This design was run with a modified .lib file in place of the original IHP SG13G2 PDK's. Gate delays, capacitances and power were changed (see the excerpt below), so these are not the results of the original IHP SG13G2. The PDK's .lef, .gds and wire RC files are unchanged.

$ cat config.mk
export PLATFORM = ihp-sg13g2
export DESIGN_NAME = vc_out_sched
export DESIGN_NICKNAME = d
export VERILOG_FILES = /design/src/rtl/vc_out_sched.sv
export SDC_FILE = /design/constraint.sdc
export NUM_CORES = 1
export LEC_CHECK = 0
export ABC_AREA = 1
export ABC_CLOCK_PERIOD_IN_PS = 2700
export BUFFER_PORTS_ARGS = -buffer_cell sg13g2_buf_2
export CAP_MARGIN = 30
export CORE_MARGIN = 24
export CORE_UTILIZATION = 25
export DETAILED_ROUTE_END_ITERATION = 8
export LIB_FILES = /design/modified/sg13g2_stdcell_typ_1p20V_25C.lib
export PLACE_DENSITY = 0.5
export RECOVER_POWER = 100
export SYNTH_ARGS = -nofsm -noshare
export SYNTH_HDL_FRONTEND = slang
export SYNTH_SLANG_ARGS = --single-unit
$ cat constraint.sdc
create_clock -name clk -period 2.7 [get_ports clk]
set_input_delay 0.135 -clock clk [delete_from_list [all_inputs] [get_ports clk]]
set_output_delay 0.135 -clock clk [all_outputs]
set_load 0.03 [all_outputs]
$ cat src/rtl/vc_out_sched.sv
// Packet-atomic output scheduler: NumVc virtual channels share one link, one whole packet at a time.
// Build option: define VC_OUT_SCHED_FIXED_PRIO_EN for fixed priority (highest index wins) instead of round-robin.
module vc_out_sched #(
    parameter int unsigned NumVc = 3,
    parameter int unsigned VcW   = $clog2(NumVc)
) (
    input  logic             clk,
    input  logic             arst,
    input  logic [NumVc-1:0] vc_valid_i,
    input  logic [NumVc-1:0] vc_head_i,
    input  logic [NumVc-1:0] vc_tail_i,
    output logic [NumVc-1:0] vc_ready_o,
    output logic             out_valid_o,
    input  logic             out_ready_i,
    output logic [VcW-1:0]   out_vc_o,
    output logic             busy_o
);

    localparam int unsigned IdxW = VcW + 1;

    typedef enum logic {
        ST_IDLE   = 1'b0,
        ST_LOCKED = 1'b1
    } state_t;

    state_t           r_state;
    logic [VcW-1:0]   r_grant;
    logic [NumVc-1:0] w_cand;
    logic             w_any;
    logic [VcW-1:0]   w_win;
    logic             w_hs;
    logic             w_tail_hs;

    // Only packet heads may claim an idle link.
    assign w_cand = vc_valid_i & vc_head_i;
    assign w_any  = |w_cand;

`ifdef VC_OUT_SCHED_FIXED_PRIO_EN
    always_comb begin
        w_win = '0;
        for (int unsigned i = 0; i < NumVc; i++) begin
            if (w_cand[i]) begin
                w_win = VcW'(i);
            end
        end
    end
`else
    logic [VcW-1:0]  r_ptr;
    logic [IdxW-1:0] w_idx;
    logic [VcW-1:0]  w_sel;
    logic            w_found;
    logic [VcW-1:0]  w_ptr_next;

    // Scan upward from the pointer, wrapping modulo NumVc (never produces index NumVc).
    always_comb begin
        w_win   = r_ptr;
        w_found = 1'b0;
        w_idx   = '0;
        w_sel   = '0;
        for (int unsigned i = 0; i < NumVc; i++) begin
            w_idx = IdxW'(r_ptr) + IdxW'(i);
            if (w_idx >= IdxW'(NumVc)) begin
                w_idx = w_idx - IdxW'(NumVc);
            end
            w_sel = VcW'(w_idx);
            if (!w_found && w_cand[w_sel]) begin
                w_win   = w_sel;
                w_found = 1'b1;
            end
        end
    end

    assign w_ptr_next = (r_grant == VcW'(NumVc - 1)) ? '0 : r_grant + VcW'(1);

    always_ff @(posedge clk or negedge arst) begin
        if (!arst) begin
            r_ptr <= '0;
        end else if (w_tail_hs) begin
            r_ptr <= w_ptr_next;
        end
    end
`endif

    assign busy_o      = (r_state == ST_LOCKED);
    assign out_vc_o    = r_grant;
    // out_valid_o deliberately excludes out_ready_i.
    assign out_valid_o = busy_o & vc_valid_i[r_grant];
    assign w_hs        = out_valid_o & out_ready_i;
    assign w_tail_hs   = w_hs & vc_tail_i[r_grant];

    always_comb begin
        vc_ready_o          = '0;
        vc_ready_o[r_grant] = w_hs;
    end

    always_ff @(posedge clk or negedge arst) begin
        if (!arst) begin
            r_state <= ST_IDLE;
            r_grant <= '0;
        end else begin
            case (r_state)
                ST_IDLE: begin
                    if (w_any) begin
                        r_grant <= w_win;
                        r_state <= ST_LOCKED;
                    end
                end
                ST_LOCKED: begin
                    if (w_tail_hs) begin
                        r_state <= ST_IDLE;
                    end
                end
                default: r_state <= ST_IDLE;
            endcase
        end
    end

endmodule

$ cat ihp-sg13g2_excerpts/config.mk
# Some lines of ihp-sg13g2/config.mk
# A value set with ?= is a default, which the design's own settings replace.
export DONT_USE_CELLS += \
sg13g2_lgcp_1 \
sg13g2_sighold \
sg13g2_slgcp_1 \
sg13g2_dfrbp_2
export CORE_MARGIN ?= 17.5
export PLACE_DENSITY ?= 0.65
export MIN_ROUTING_LAYER    ?= Metal2
export MAX_ROUTING_LAYER    ?= Metal5
$ cat ihp-sg13g2_excerpts/tech.lef
# Some lines of ihp-sg13g2/lef/sg13g2_tech.lef
LAYER Metal2
  TYPE ROUTING ;
  DIRECTION VERTICAL ;
  PITCH 0.48 ;
  WIDTH 0.20 ;
END Metal2
LAYER Metal3
  TYPE ROUTING ;
  DIRECTION HORIZONTAL ;
  PITCH 0.42 ;
  WIDTH 0.20 ;
END Metal3
LAYER Metal4
  TYPE ROUTING ;
  DIRECTION VERTICAL ;
  PITCH 0.48 ;
  WIDTH 0.20 ;
END Metal4
LAYER Metal5
  TYPE ROUTING ;
  DIRECTION HORIZONTAL ;
  PITCH 0.42 ;
  WIDTH 0.20 ;
END Metal5
# Some lines of ihp-sg13g2/lef/sg13g2_stdcell.lef
SITE CoreSite
  CLASS CORE ;
  SIZE 0.48 BY 3.78 ;
END CoreSite
$ cat ihp-sg13g2_excerpts/setRC.tcl
# Some lines of ihp-sg13g2/setRC.tcl
# kohm/um and pF/um, for estimates until the routed wires are extracted.
set_layer_rc -layer Metal2 -resistance 2.53519E-03 -capacitance 1.69121E-04
set_layer_rc -layer Metal3 -resistance 1.54329E-03 -capacitance 1.82832E-04
set_layer_rc -layer Metal4 -resistance 6.31424E-04 -capacitance 1.66454E-04
set_layer_rc -layer Metal5 -resistance 6.84051E-04 -capacitance 8.57431E-05
set_wire_rc -signal -resistance 2.07259E-03 -capacitance 1.73072E-04
set_wire_rc -clock -resistance 2.48603E-03 -capacitance 1.44812E-04
$ cat ihp-sg13g2_excerpts/modified/cells.lib
/* Modified .lib (not the original IHP SG13G2 values) */
/* An excerpt, not the whole library; the values are the modified ones that the flow read. It holds,
   for a selection of cell families, the type with the most total area after synthesis of run 1.
   Some cells of the worst setup path after layout of run 1 are included. Some of that path's arcs
   have their delay table, with only the index points near the path's slews and loads. The other
   tables are samples, cut to their first index points. Everything else is left out. */
/* /design/modified/sg13g2_stdcell_typ_1p20V_25C.lib (modified) */
library (sg13g2_stdcell_typ_1p20V_25C) {
  delay_model : table_lookup;
  capacitive_load_unit (1,pf);
  leakage_power_unit : "1pW";
  time_unit : "1ns";
  voltage_unit : "1V";
  nom_voltage : 1.2;
  power_lut_template (POWER_7x7ds1) {
    variable_1 : input_transition_time;
    variable_2 : total_output_net_capacitance;
  }
  lu_table_template (TIMING_DELAY_7x7ds1) {
    variable_1 : input_net_transition;
    variable_2 : total_output_net_capacitance;
  }
  power_lut_template (passive_POWER_7x1ds1) {
    variable_1 : input_transition_time;
  }
  cell (sg13g2_a21oi_1) {
    area : 9.072;
    cell_leakage_power : 145.386;
    pin (Y) {
      direction : "output";
      function : "!((A1*A2)+B1)";
      timing () {
        related_pin : "A1";
        timing_sense : negative_unate;
        timing_type : combinational;
        cell_rise (TIMING_DELAY_7x7ds1) {
          index_1 ("0.0186, 0.0966, 0.174");
          index_2 ("0.001, 0.0234, 0.039");
          values ( \
            "0.0337753, 0.128666, 0.19349", \
            "0.0523064, 0.152037, 0.217166", \
            "0.0624504, 0.171685, 0.237643" \
          );
        }
      }
      internal_power () {
        related_pin : "B1";
        rise_power (POWER_7x7ds1) {
          index_1 ("0.0186, 0.0966");
          index_2 ("0.001, 0.0234, 0.039");
          values ( \
            "0.00154335, 0.00185128, 0.00182287", \
            "0.00150244, 0.00168001, 0.00171306" \
          );
        }
      }
    }
    pin (A1) {
      direction : "input";
      capacitance : 0.00337559;
    }
    pin (A2) {
      direction : "input";
      capacitance : 0.00341543;
    }
    pin (B1) {
      direction : "input";
      capacitance : 0.00322368;
    }
  }
  cell (sg13g2_buf_1) {
    area : 7.2576;
    pin (X) {
      direction : "output";
      function : "A";
      timing () {
        related_pin : "A";
        timing_sense : positive_unate;
        timing_type : combinational;
        cell_rise (TIMING_DELAY_7x7ds1) {
          index_1 ("0.0186, 0.0966, 0.174");
          index_2 ("0.001, 0.0234, 0.039");
          values ( \
            "0.056659, 0.131459, 0.181136", \
            "0.0945907, 0.17012, 0.219877", \
            "0.118318, 0.194688, 0.244351" \
          );
        }
      }
    }
    pin (A) {
      direction : "input";
      capacitance : 0.00244446;
    }
  }
  cell (sg13g2_dfrbpq_1) {
    area : 48.9888;
    cell_leakage_power : 484.99;
    pin (Q) {
      direction : "output";
      function : "IQ";
      timing () {
        related_pin : "CLK";
        timing_sense : non_unate;
        timing_type : rising_edge;
        cell_rise (TIMING_DELAY_7x7ds1) {
          index_1 ("0.0186, 0.0966");
          index_2 ("0.0234, 0.039");
          values ( \
            "0.23928, 0.286062", \
            "0.280478, 0.327385" \
          );
        }
      }
    }
    pin (CLK) {
      direction : "input";
      capacitance : 0.00310204;
      internal_power () {
        rise_power (passive_POWER_7x1ds1) {
          index_1 ("0.0186, 0.0966");
          values ( \
            "0.0100526, 0.00970106" \
          );
        }
      }
    }
    pin (D) {
      direction : "input";
      capacitance : 0.00158997;
    }
    pin (RESET_B) {
      direction : "input";
      capacitance : 0.00569706;
    }
    ff (IQ,IQN) {
      clear : "RESET_B'";
      clocked_on : "CLK";
      next_state : "D";
    }
  }
  cell (sg13g2_inv_1) {
    area : 5.4432;
    cell_leakage_power : 84.4243;
    pin (Y) {
      direction : "output";
      function : "!(A)";
      timing () {
        related_pin : "A";
        timing_sense : negative_unate;
        timing_type : combinational;
        cell_fall (TIMING_DELAY_7x7ds1) {
          index_1 ("0.174, 0.3294");
          index_2 ("0.001, 0.0234");
          values ( \
            "0.0468783, 0.141262", \
            "0.0594903, 0.188641" \
          );
        }
      }
    }
    pin (A) {
      direction : "input";
      capacitance : 0.00329757;
    }
  }
  cell (sg13g2_nand2_1) {
    area : 7.2576;
    cell_leakage_power : 112.119;
    pin (Y) {
      direction : "output";
      function : "!(A*B)";
    }
    pin (A) {
      direction : "input";
      capacitance : 0.00297251;
    }
    pin (B) {
      direction : "input";
      capacitance : 0.00306746;
    }
  }
  cell (sg13g2_nand3_1) {
    area : 9.072;
    pin (Y) {
      direction : "output";
      function : "!(A*B*C)";
      timing () {
        related_pin : "B";
        timing_sense : negative_unate;
        timing_type : combinational;
        cell_fall (TIMING_DELAY_7x7ds1) {
          index_1 ("0.0966, 0.174");
          index_2 ("0.001, 0.0234, 0.039");
          values ( \
            "0.0983331, 0.276601, 0.392503", \
            "0.119582, 0.315718, 0.433644" \
          );
        }
      }
    }
    pin (A) {
      direction : "input";
      capacitance : 0.00296616;
    }
    pin (B) {
      direction : "input";
      capacitance : 0.00309977;
    }
    pin (C) {
      direction : "input";
      capacitance : 0.00306855;
    }
  }
  cell (sg13g2_nor2_1) {
    area : 7.2576;
    cell_leakage_power : 53.9003;
    pin (Y) {
      direction : "output";
      function : "!(A+B)";
      internal_power () {
        related_pin : "B";
        rise_power (POWER_7x7ds1) {
          index_1 ("0.0186, 0.0966");
          index_2 ("0.001, 0.0234, 0.039");
          values ( \
            "0.00124528, 0.00147819, 0.00147959", \
            "0.00119877, 0.00133699, 0.00135679" \
          );
        }
      }
    }
    pin (A) {
      direction : "input";
      capacitance : 0.0040441;
    }
    pin (B) {
      direction : "input";
      capacitance : 0.00388235;
    }
  }
  cell (sg13g2_nor2b_1) {
    area : 9.072;
    pin (Y) {
      direction : "output";
      function : "!(A+!B_N)";
      timing () {
        related_pin : "B_N";
        timing_sense : positive_unate;
        timing_type : combinational;
        cell_fall (TIMING_DELAY_7x7ds1) {
          index_1 ("0.0966, 0.174");
          index_2 ("0.001, 0.0234");
          values ( \
            "0.0766288, 0.122421", \
            "0.0938348, 0.140441" \
          );
        }
      }
    }
    pin (A) {
      direction : "input";
      capacitance : 0.00388823;
    }
    pin (B_N) {
      direction : "input";
      capacitance : 0.00301369;
    }
  }
  cell (sg13g2_nor4_1) {
    area : 10.8864;
    pin (Y) {
      direction : "output";
      function : "!(A+B+C+D)";
      timing () {
        related_pin : "D";
        timing_sense : negative_unate;
        timing_type : combinational;
        cell_rise (TIMING_DELAY_7x7ds1) {
          index_1 ("0.0186, 0.0966");
          index_2 ("0.001, 0.0234, 0.039");
          values ( \
            "0.0591644, 0.282768, 0.434996", \
            "0.0794645, 0.303913, 0.456853" \
          );
        }
      }
    }
    pin (A) {
      direction : "input";
      capacitance : 0.00397238;
    }
    pin (B) {
      direction : "input";
      capacitance : 0.00399399;
    }
    pin (C) {
      direction : "input";
      capacitance : 0.0039532;
    }
    pin (D) {
      direction : "input";
      capacitance : 0.00376734;
    }
  }
  cell (sg13g2_xnor2_1) {
    area : 14.5152;
    cell_leakage_power : 181.133;
    pin (Y) {
      direction : "output";
      function : "!(A^B)";
      timing () {
        related_pin : "A";
        timing_sense : non_unate;
        timing_type : combinational;
        cell_rise (TIMING_DELAY_7x7ds1) {
          index_1 ("0.0186, 0.0966, 0.174");
          index_2 ("0.001, 0.0234");
          values ( \
            "0.0500444, 0.171502", \
            "0.0753828, 0.201096", \
            "0.0911234, 0.226658" \
          );
        }
      }
    }
    pin (A) {
      direction : "input";
      capacitance : 0.00590288;
    }
    pin (B) {
      direction : "input";
      capacitance : 0.00534273;
    }
  }
}
The following results are with the modified .lib, not the original.
### Yosys cells after proc, flatten, opt, wreduce, memory -nomap -nowiden

Index checks and enable logic that the tools add are counted.
W data, S select, Z words.

* bits of input ports: 12
* logic and storage cells: 55
* register bits after elaboration: 5
* output and inout bits: 7

* mux-type cells: 24
* add/sub/neg operators: 6
* reduce and logical (&&, ||, !) cells: 7
* bitwise logic cells: 6
* equality and inequality tests: 1
* $lt $le $gt $ge: 8

Operator list (number)
* $mux W2: 7
* $lt A2 B3 Y1 const B: 4
* $bmux W1 S2: 5
* $mux W1: 10
* $and A3 B3 Y3: 2
* $ge A3 B2 Y1 const B: 2
* $sub A2 B2 Y2 const B: 3
* $add A2 B1 Y3 const B: 1
* $add A2 B2 Y3 const B: 1
* $and A1 B1 Y1: 3
* $logic_and A1 B1 Y1: 3
* $reduce_or A3 Y1: 1
* $add A2 B1 Y2 const B: 1
* $demux W1 S2: 1
* $eq A2 B2 Y1 const B: 1
* $ge A2 B1 Y1 const B: 1
* $ge A2 B2 Y1 const B: 1
* $logic_not A1 Y1: 2
* $pmux W1 S2: 1
* $reduce_and A2 Y1: 1
* $not A1 Y1: 1

### Depth between registers and ports, before layout

Gate-level depths: netlist of run 1.

* depth in word-level cells: 11
* depth in mapped cells: 10
* mapped depth without buffers: 10

### Worst setup path before layout of run 1

OpenSTA, ideal clock, no wires.

* kind: register to register
* from: register r_grant[1] (netlist: out_vc_o[1])
* to: register r_state (netlist: busy_o)
* period minus slack after synthesis: 1.232 ns
* arrival: 1.106 ns
* buffers on the path: 0
* path slack: 1.468 ns
* cell stages (with the launch flop): 8
* setup time: 0.126 ns
* data required time: 2.574 ns
* cell sequence: dfrbpq_1 > nand3_1 > a21oi_2 > nand2_2 > nor3_2 > nor2_1 > a21oi_1 > inv_1

* longest elaborated chain between the ends: 7
* elaborated cells on any way between the ends: 9
* those cells by class: 6 x mux; 3 x bitwise

RTL lines
* start, declared: line 27 `logic [VcW-1:0] r_grant;`
* start signal, assigned: line 104 `r_grant <= w_win;`
* $bmux W1 S2: line 87 `assign out_valid_o = busy_o & vc_valid_i[r_grant];`
* $mux W1 (not written as such): line 87
* $and A1 B1 Y1: line 87
* via out_valid_o: line 13 `output logic out_valid_o,`
* $and A1 B1 Y1: line 88 `assign w_hs = out_valid_o & out_ready_i;`
* $and A1 B1 Y1: line 89 `assign w_tail_hs = w_hs & vc_tail_i[r_grant];`
* $mux W1: line 109 `if (w_tail_hs) begin`
* $pmux W1 S2: line 101 `case (r_state)`
* end signal, assigned: line 105 `r_state <= ST_LOCKED;`
* end signal, assigned: line 110 `r_state <= ST_IDLE;`
* end signal, assigned: line 113 `default: r_state <= ST_IDLE;`
* end, declared: line 26 `state_t r_state;`

The timed path passes the listed nets, and every way through them passes these cells. The select of a mux whose other input is x is not followed.
A chain may end at the register's enable or synchronous reset.

### Worst setup path in the final report of run 1

* from: register r_grant[1] (netlist: out_vc_o[1])
* to: output vc_ready_o[0]

* longest elaborated chain between the ends: 5
* elaborated cells on any way between the ends: 10
* those cells by class: 2 x order compare; 4 x mux; 3 x bitwise; 1 x reduce/logical

RTL lines
* $lt A2 B3 Y1 (not written as such), or another cell as far along: line 93 `vc_ready_o[r_grant] = w_hs;`
* $logic_and A1 B1 Y1 (not written as such) or $mux W1 (tied branches): line 93, 87
* $mux W1 (not written as such) or $and A1 B1 Y1 (tied branches): line 93, 87
* $demux W1 S2 or $and A1 B1 Y1 (tied branches): line 93, 88
* $and A3 B3 Y3 (no source line) *
* end, declared: line 12 `output logic [NumVc-1:0] vc_ready_o,`

Mark *: on every way between the ends. The rest lies on a longest branch, timed or not. The select of a mux whose other input is x is not followed.

### The excerpt's cells in the synthesized netlist of run 1

Cells by type
* dfrbpq_1: number 5, area of all instances 244.9 µm²
* nor2_1: number 18, area of all instances 130.6 µm²
* a21oi_1: number 14, area of all instances 127.0 µm²
* nand2_1: number 13, area of all instances 94.3 µm²
* inv_1: number 16, area of all instances 87.1 µm²
* nor2b_1: number 4, area of all instances 36.3 µm²
* nor4_1: number 2, area of all instances 21.8 µm²
* xnor2_1: number 1, area of all instances 14.5 µm²
* nand3_1: number 1, area of all instances 9.1 µm²
* other types (9): number 18, area of all instances 215.8 µm²
* total: number 92, area of all instances 981.5 µm²

### Slew, load and delay along the final worst setup path of run 1

Loads are pin plus wire capacitance. Wire resistance can move a delay away from a plain table lookup.

* kind: register to output
* clock arrival at the launching flip-flop: 0.1683 ns

Arc by arc
* dfrbpq_1: timing arc CLK -> Q, edges rise -> rise, input wire delay 0.0000 ns, input slew 0.0494 ns, load capacitance 0.0242 pF, cell delay 0.2578 ns, arrival at the output 0.4261 ns
* buf_1: timing arc A -> X, edges rise -> rise, input wire delay 0.0002 ns, input slew 0.1126 ns, load capacitance 0.0226 pF, cell delay 0.1726 ns, arrival at the output 0.5988 ns
* nand3_1: timing arc B -> Y, edges rise -> fall, input wire delay 0.0001 ns, input slew 0.1136 ns, load capacitance 0.0129 pF, cell delay 0.1996 ns, arrival at the output 0.7985 ns
* nor2b_1: timing arc B_N -> Y, edges fall -> fall, input wire delay 0.0001 ns, input slew 0.1637 ns, load capacitance 0.0063 pF, cell delay 0.1025 ns, arrival at the output 0.9011 ns
* nor4_1: timing arc D -> Y, edges fall -> rise, input wire delay 0.0001 ns, input slew 0.0300 ns, load capacitance 0.0102 pF, cell delay 0.1541 ns, arrival at the output 1.0553 ns
* inv_1: timing arc A -> Y, edges rise -> fall, input wire delay 0.0001 ns, input slew 0.1853 ns, load capacitance 0.0084 pF, cell delay 0.0796 ns, arrival at the output 1.1349 ns
* nor2_1: timing arc B -> Y, edges fall -> rise, input wire delay 0.0001 ns, input slew 0.0561 ns, load capacitance 0.0034 pF, cell delay 0.0506 ns, arrival at the output 1.1856 ns
* buf_1: timing arc A -> X, edges rise -> rise, input wire delay 0.0000 ns, input slew 0.0570 ns, load capacitance 0.0339 pF, cell delay 0.1836 ns, arrival at the output 1.3692 ns

* arrival: 1.3697 ns
* data required time: 2.5650 ns
* path slack: 1.1953 ns

The following results are with the modified .lib, not the original.
==> results of run 1 <==
-- how the worst min path moves through the flow --
stage / from / endpoint / slack [ns]
after global placement: busy_o / busy_o / 0.34
final: arst / out_vc_o[1] / 0.29
after global routing: arst / out_vc_o[1] / 0.30
after floorplan: arst / busy_o / 0.24
after detailed placement: busy_o / busy_o / 0.35
after CTS: arst / out_vc_o[1] / 0.21
-- synthesized netlist by cell type --
| cell | instances |
|---|---|
| a21oi_1 | 14 |
| a21oi_2 | 2 |
| a221oi_1 | 1 |
| a22oi_1 | 3 |
| dfrbpq_1 | 5 |
| inv_1 | 16 |
| inv_2 | 1 |
| inv_8 | 1 |
| nand2_1 | 13 |
| nand2_2 | 5 |
| nand2b_1 | 1 |
| nand3_1 | 1 |
| nor2_1 | 18 |
| nor2b_1 | 4 |
| nor3_1 | 2 |
| nor3_2 | 2 |
| nor4_1 | 2 |
| xnor2_1 | 1 |
-- per-layer routing --
metal | track usage, % | wire length [microns] | vias up | share of wire, %
Metal1 | - | - | 343 | -
Metal2 | 8.372 | 1523 | 262 | 64
Metal3 | 3.871 | 806 | 12 | 34
Metal4 | 0 | 42 | 0 | 1.8
Metal5 | 0 | 0 | - | 0
-- per-stage QoR --
stage                     std cells  util (%)  hold WS (ns)  total power, mW
after floorplan                  92         -        0.2398           0.3680
after global placement          111     32.56        0.3449           0.4400
after detailed placement        111     32.56        0.3463           0.4441
after CTS                       115     33.49        0.2093           0.4806
after global routing            115     32.77        0.2970           0.5215
final                           115     32.77        0.2856           0.4688
-- flip-flops by register name, indices dropped and copies added, names as in the netlist --
register	count
busy_o	1
out_vc_o	2
r_ptr	2
-- report_power, final --
group	total (mW)	switching, mW	internal, mW
logic	0.256	0.197	0.0589
registers	0.177	0.0438	0.133
clock network	0.0353	0.0208	0.0144
total	0.469	0.262	0.207
-- logic make-up after synthesis --
kind of cell / synth area share [%]
and+or+nand+nor: 41.41
AOI/OAI and AO/OA: 20.69
buffers and inverters: 11.46
DFF: 24.96
xor gates and xnor gates: 1.479
-- final cells by class --
class | count | area (sq um) | share of cell area, %
Sequential cell | 5 | 244.9 | 21.13
Inverter | 18 | 112.5 | 9.703
Multi-Input combinational cell | 69 | 613.3 | 52.90
Clock inverter | 1 | 5.443 | 0.4695
Timing Repair Buffer | 19 | 156.0 | 13.46
Clock buffer | 3 | 27.22 | 2.347
==> summary.md, run 1 <==
| Metric | Value |
|---|---|
| Max Root-Sink Buffers | 2 |
| Reg-to-reg startpoint | out_vc_o[1] |
| Row cnt | 15 |
| Total die area | 0.01225 sq mm |
| Hold Buf Count CTS | 0 |
| Max VDD drop | 2.457 mV |
| Crit path depth | 7 |
| Worst setup path end | vc_ready_o[0] |
| Ant. Diodes | 0 |
| # DRC | 0 |
| Hold WC Path Type | in2async |
| Initial Utilization | 27.74% |
| RR Endpoint | busy_o |
| Fin crit share | 55.73% |
| Post-Place Worst Slack | 1.450 ns |
| Initial antenna violation count | 0 |
| Cells on worst reg2reg path | 8 |
| CTS tree | done |
| Register-to-Register Setup Slack | 1.37 ns |
| Crit path launch type | flop |
| Max stage delay cell, worst path | dfrbpq_1 |
| Crit path max-delay family | simple AND/OR/NAND/NOR gates |
| WL per Instance | 20.62 microns |
| CP Launch Point | out_vc_o[1] |
| Largest area contributor in the netlist | dfrbpq_1 |
| Final hold vios | 0 |
| Synth warn | 1 |
| Total grt overflow | 0 |
| Setup Skew | 0.005273 ns |
| Vias in the first global route | 630 |
| Filler cells | 266 |
| Num tapcells | 0 |
| Die W | 110.7 microns |
| Fin crit period | 1.505 ns |
| Fmax | 0.6646 GHz |
| Slowest stage delay, CP | 0.26 ns |
| Pins over their fanout limit | 0 |
| Post-CTS sizing | 0 |
| Via count | 617 |
| Critical path buffers and inverters | 3 |
| Ratio of cells with drive above 1 in the final layout | 19.13% |
| Fin nets | 128 |
| Worst slew pin tran | 0.2955 ns |
| Worst-skew pair later-pin latency | 0.17 ns |
| Outcome | completed |
| DP HPWL | 2060 microns |
| Setup crit end kind | output port |
| Postcts setup bufs | 0 |
| CTS Buf Count | 3 |
| Distinct cell type count after synthesis | 18 |
| Synthesized Nets | 104 |
| Post-DP Area | 0.001152 sq mm |
| DIE HEIGHT | 110.7 microns |
| Syn_area_per_cell | 10.67 sq um |
| Clk sinks | 5 |
| Core ar. | 0.003538 sq mm |
| CTS H-tree lvls | 1 |
| Synthesis-to-layout area growth | 18.11% |
| Placer Congestion | 0.4531 |
| Gate Count Post-Synth | 92 |
| DRT iter0 DRCs | 80 |
| Seq/Total Area, Yosys | 24.96% |
| Leak | 121.9 nW |
| DRT antenna net count | 0 |
| Root Buffer | buf_2 |
| Critical Path RT | 2.57 ns |
| Most frequent cells in the layout | nor2_1 (18), inv_1 (17), nand2_1 (14), a21oi_1 (14), buf_2 (13) |
| Max-slew violation count | 0 |
| Pwr dens | 404.3 mW/mm^2 |
| Worst Slack Setup Final | 1.195 ns |
| Total Wirelength | 2371 microns |
| Synth top area share | 24.96% |
| Arr. time, crit path | 1.37 ns |
| First-pass GRT wire length | 3981 microns |
| Dominant cells by area after synthesis | dfrbpq_1 (25%), nor2_1 (13%), a21oi_1 (13%) |
| Most common cell after layout, fill and taps aside | nor2_1 |
| Drt pass-1 iters | 4 |
| Vias per cell | 5.365 |
| Setup TNS Final | 0 ns |
| Mapped Area | 981.6 sq um |
| Slew headroom | 88.21% |
| Kind of critical path | reg2out |
| Setup violations, final | 0 |
| RSZ-0062 raised after global routing | false |
| CP Cell Sequence | buf_1 -> nand3_1 -> nor2b_1 -> nor4_1 -> inv_1 -> nor2_1 -> buf_1 |
| Yosys reg bits | 5 |
| Reg clk slew, reported paths | 0.05 ns |
| Port Buffer Count | 18 |
| Total track usage | 2.922% |
| Largest net degree at the start of global routing | 9 |
| Final Instance Area | 0.001159 sq mm |
| Total of max-cap violations | 0 |
| I/O pins | 19 |
| Critical Path Fanout Max | 5 |
| Critical path's most frequent cell | buf_1 |
No activity file was read; power rests on OpenSTA's default activity.
==> run 2, diff against run 1 <==
Settings changed: ABC_CLOCK_PERIOD_IN_PS 2700 to 1400.
Clock period 2.7 ns to 1.4 ns, I/O delays scaled along.
The following results are with the modified .lib, not the original.
==> run 2 against run 1 <==
Final area up 0.31%. Combinational power up 95%. Global-route usage increased by 0.18 points. Sequential share of layout area decreased by 0.066 points. Cell count is the same. Via count grew 5.7%. Total power increased by 95%. First-iteration DRC count decreased by 13%. Non-clock buffer count stayed put. Register-to-register slack worse by 1.2 ns. Critical path depth did not move. Worst hold slack got worse by 0.070 ns. Largest cell class unchanged.
==> summary.md, run 2 (synthesis gave the netlist of run 1 again) <==
| Metric | Value |
|---|---|
| Outcome | completed |
| Sw Share | 56.29% |
| Pwr dens | 786.2 mW/mm^2 |
| Max Root-Sink Buffers | 2 |
| Placer Congestion | 0.4531 |
| Fin crit share | 92.69% |
| Vias per cell | 5.670 |
| Critical path buffers and inverters | 2 |
| DRT antenna net count | 0 |
| Post-CTS sizing | 0 |
| First-pass GRT wire length | 4168 microns |
| CTS tree | done |
| Synthesis-to-layout area growth | 18.48% |
| CTS H-tree lvls | 1 |
| Max-slew violation count | 0 |
| I/O pins | 19 |
| Gate power share | 54.6% |
| Fmax | 0.7706 GHz |
| Leak | 121.8 nW |
| Setup Skew | 0.01011 ns |
| Kind of critical path | reg2out |
| # DRC | 0 |
| Int Pwr | 0.3995 mW |
| Total Wirelength | 2498 microns |
| RSZ-0062 raised after global routing | false |
| Most frequent cells in the layout | nor2_1 (18), inv_1 (17), buf_2 (15) |
| Critical Path Fanout Max | 8 |
| Total grt overflow | 0 |
| Initial antenna violation count | 0 |
| Row cnt | 15 |
| Port Buffer Count | 18 |
| Pins over their fanout limit | 0 |
| Hold Buf Count CTS | 0 |
| Setup TNS Final | 0 ns |
| Postcts setup bufs | 0 |
| Clk sinks | 5 |
| WHS | 0.2154 ns |
| Worst slew pin tran | 0.2889 ns |
| Max stage delay cell, worst path | dfrbpq_1 |
| Sequential Power Share | 37.9% |
| CTS Buf Count | 3 |
| Vias in the first global route | 640 |
| WL per Instance | 21.72 microns |
| Core ar. | 0.003538 sq mm |
| CP Cell Sequence | nand2_1 -> a21oi_1 -> nor2b_1 -> nor4_1 -> inv_1 -> nor2_1 -> buf_2 |
| Fin nets | 128 |
| Drt pass-1 iters | 4 |
| Total track usage | 3.098% |
| Reg clk slew, reported paths | 0.05 ns |
| Root Buffer | buf_2 |
| Arr. time, crit path | 1.23 ns |
| Critical Path RT | 1.33 ns |
| DIE HEIGHT | 110.7 microns |
| Max VDD drop | 8.093 mV |
| DRT iter0 DRCs | 70 |
| Initial Utilization | 27.74% |
| Crit path max-delay family | simple AND/OR/NAND/NOR gates |
| Slowest stage delay, CP | 0.36 ns |
| Fin crit period | 1.298 ns |
| Largest net degree at the start of global routing | 9 |
| DP HPWL | 2182 microns |
| Final hold vios | 0 |
| Hold WC Path Type | in2async |
| Switching Power | 0.5147 mW |
| Slew headroom | 88.48% |
| Crit path launch type | flop |
| Most common cell after layout, fill and taps aside | nor2_1 |
| Via count | 652 |
| Setup violations, final | 0 |
| Worst-skew pair later-pin latency | 0.17 ns |
| Die W | 110.7 microns |
| Setup crit end kind | output port |
| Total die area | 0.01225 sq mm |
| Ratio of cells with drive above 1 in the final layout | 20.87% |
| Total of max-cap violations | 0 |
| Num tapcells | 0 |
| Ant. Diodes | 0 |
| Clock power share | 7.5% |
[run 2: cell types whose count changed in the layout (fill, tap and decap cells not counted)]
cell	delta
buf_1	-2
buf_2	+2
[run 2: final cells by class]
type	instances	area, sq um
Clock buffer	3	27.22
Clock inverter	1	5.443
Fill cell	267	2375
Inverter	18	112.5
Multi-Input combinational cell	69	613.3
Sequential cell	5	244.9
Timing Repair Buffer	19	159.7
[run 2: metrics by stage]
step	std cells	power [mW]	setup slack, ns	util [%]	instance area (sq um)
final	115	0.9143	0.1024	32.87	1163
after global routing	115	1.010	0.007150	32.87	1163
after CTS	115	0.9285	0.1052	33.49	1185
after detailed placement	111	0.8574	0.2577	32.56	1152
after global placement	111	0.8498	0.2706	32.56	1152
after floorplan	92	0.7096	0.1679	-	981.6
[run 2: metal layers]
layer   wire length (microns)  global-route usage [%]  up-vias
Metal5                      0                       0        -
Metal4                     91                 0.07680        0
Metal3                    826                   3.724       20
Metal2                   1580                   9.293      286
Metal1                      -                       -      346
[run 2: worst paths after layout]
path | from | end | slack, ns | cells past startpoint
setup / recovery | out_vc_o[0] | vc_ready_o[0] | 0.10 | 7
hold / removal | arst | out_vc_o[0] | 0.22 | 1
setup reg to reg | out_vc_o[0] | r_ptr[1] | 0.14 | 8
hold reg to reg | busy_o | busy_o | 0.35 | 2
max in group asynchronous | arst | out_vc_o[1] | 1.15 | 1
min in group clk | out_ready_i | r_ptr[0] | 0.24 | 5
[run 2: power groups by stage]
stage | logic, mW | registers [mW] | clock network (mW)
after floorplan | 0.345 | 0.365 | 0
after global placement | 0.500 | 0.350 | 0
after detailed placement | 0.505 | 0.352 | 0
after CTS | 0.510 | 0.350 | 0.0690
after global routing | 0.572 | 0.361 | 0.0769
final | 0.499 | 0.347 | 0.0682
[run 2: worst register-to-register path, stage delays in order, from the launching register on]
cell and delay (ns):
dfrbpq_1 0.33, inv_8 0.05, nand3_1 0.15, a21oi_2 0.10
nand2_2 0.10, nor3_1 0.25, inv_2 0.07, a21oi_1 0.06
nor2_1 0.03
==> run 3, diff against run 2 <==
Settings changed: ABC_CLOCK_PERIOD_IN_PS 1400 to 1600, PLACE_DENSITY 0.5 to 0.43.
Clock period 1.4 ns to 1.6 ns, I/O delays scaled along.
The following results are with the modified .lib, not the original.
==> run 3 against run 2 <==
Critical endpoint is now vc_ready_o[1]. Total power decreased by 14%. Combinational power decreased by 15%. Critical path type unchanged. Non-clock buffer count unchanged.
==> summary.md, run 3 (synthesis gave the netlist of run 1 again) <==
| Metric | Value |
|---|---|
| Outcome | completed |
| Fin crit share | 84.81% |
| Register Area | 244.9 sq um |
| Postcts setup bufs | 0 |
| Reg clk slew, reported paths | 0.05 ns |
| Vias in the first global route | 626 |
| Row cnt | 15 |
| Most frequent cells in the layout | nor2_1 (18), inv_1 (17), nand2_1 (14), a21oi_1 (14), buf_2 (13) |
| Setup crit end kind | output port |
| I/O pins | 19 |
| Arr. time, crit path | 1.28 ns |
| Num tapcells | 0 |
| Slew headroom | 89.22% |
| DP HPWL | 2036 microns |
| Final hold vios | 0 |
| Vias per cell | 5.200 |
| CTS tree | done |
| Worst slew pin tran | 0.2704 ns |
| Slowest stage delay, CP | 0.32 ns |
| Final Power | 0.7823 mW |
| Max stage delay cell, worst path | dfrbpq_1 |
| Via count | 598 |
| Critical Path RT | 1.52 ns |
| Multi-input gate area | 613.3 sq um |
| Max-slew violation count | 0 |
| Drt pass-1 iters | 4 |
| Crit path launch type | flop |
| Die W | 110.7 microns |
| Clk sinks | 5 |
| Setup TNS Final | 0 ns |
| Most common cell after layout, fill and taps aside | nor2_1 |
| Synthesis-to-layout area growth | 18.11% |
| First-pass GRT wire length | 3744 microns |
| Total of max-cap violations | 0 |
| Reg-to-reg startpoint | out_vc_o[0] |
| Total grt overflow | 0 |
| Crit path max-delay family | simple AND/OR/NAND/NOR gates |
| DRT iter0 DRCs | 49 |
| Initial Utilization | 27.74% |
| DRT antenna net count | 0 |
| Setup Skew | 0.004287 ns |
| CTS H-tree lvls | 1 |
| Pwr dens | 674.8 mW/mm^2 |
| Non-filler cells, final | 115 |
| Filler cells | 272 |
| DIE HEIGHT | 110.7 microns |
| Worst-skew pair later-pin latency | 0.17 ns |
| Max Root-Sink Buffers | 2 |
| Fin nets | 128 |
| Critical Path Fanout Max | 8 |
| Total die area | 0.01225 sq mm |
| Total track usage | 2.764% |
| Ratio of cells with drive above 1 in the final layout | 19.13% |
| Fmax | 0.7369 GHz |
| Ant. Diodes | 0 |
| Placer Congestion | 0.4531 |
| Max VDD drop | 3.030 mV |
| Hold Buf Count CTS | 0 |
| Setup violations, final | 0 |
| RSZ-0062 raised after global routing | false |
| Total Wirelength | 2296 microns |
| Kind of critical path | reg2out |
| CTS Buf Count | 3 |
| Placed cells | 111 |
| CP Cell Sequence | inv_8 -> nand3_1 -> nor2b_1 -> nor4_1 -> inv_1 -> nor2_1 -> buf_1 |
| Leak | 121.0 nW |
| Hold WC Path Type | in2async |
| Port Buffer Count | 18 |
| Root Buffer | buf_2 |
| Critical path buffers and inverters | 3 |
| Largest net degree at the start of global routing | 9 |
| Post-CTS sizing | 0 |
| Final Instance Area | 0.001159 sq mm |
| Core ar. | 0.003538 sq mm |
| Post-DP Area | 0.001152 sq mm |
| Pins over their fanout limit | 0 |
| # DRC | 0 |
| Initial antenna violation count | 0 |
| WL per Instance | 19.97 microns |
| Fin crit period | 1.357 ns |
| CP Launch Point | out_vc_o[0] |
==> run 3: power by group <==
group	total (mW)	switching, mW	internal (mW)
logic	0.426	0.327	0.0990
registers	0.299	0.0740	0.225
clock network	0.0574	0.0331	0.0243
total	0.782	0.434	0.349
==> run 3: layout make-up <==
cell class	instances	share of cell area (%)
Inverter	18	9.703
Multi-Input combinational cell	69	52.90
Clock inverter	1	0.4695
Sequential cell	5	21.13
Clock buffer	3	2.347
Timing Repair Buffer	19	13.46
==> run 3: worst register-to-register path: stages (launching register included) <==
cell	delay (ns)
dfrbpq_1	0.32
inv_8	0.05
nand3_1	0.16
a21oi_2	0.09
nand2_2	0.10
nor3_1	0.24
nor2_1	0.09
a21oi_1	0.06
inv_1	0.03
==> run 3: layer usage <==
metal	vias up	GRT usage [%]	routed length [microns]	share of wire (%)
Metal4	0	0	7	0.30
Metal3	6	3.724	831	36
Metal2	248	7.834	1457	63
Metal1	344	-	-	-
Metal5	-	0	0	0
==> run 3: path summary, 6_finish.rpt <==
check	to	depth (start not counted)	slack (ns)
worst max-delay path	vc_ready_o[1]	7	0.24
worst min-delay path	r_ptr[0]	1	0.23
worst max register to register	busy_o	8	0.35
worst min register to register	busy_o	2	0.36
max in group asynchronous	out_vc_o[1]	1	1.35
min in group clk	r_ptr[0]	5	0.24
==> run 3: stage by stage <==
stage	utilization [%]	hold WS, ns	worst slack, ns
after CTS	33.49	0.1543	0.2922
after global routing	32.77	0.2280	0.09761
after detailed placement	32.56	0.3425	0.4546
after global placement	32.56	0.3391	0.4448
final	32.77	0.2253	0.2430
after floorplan	-	0.1848	0.3679
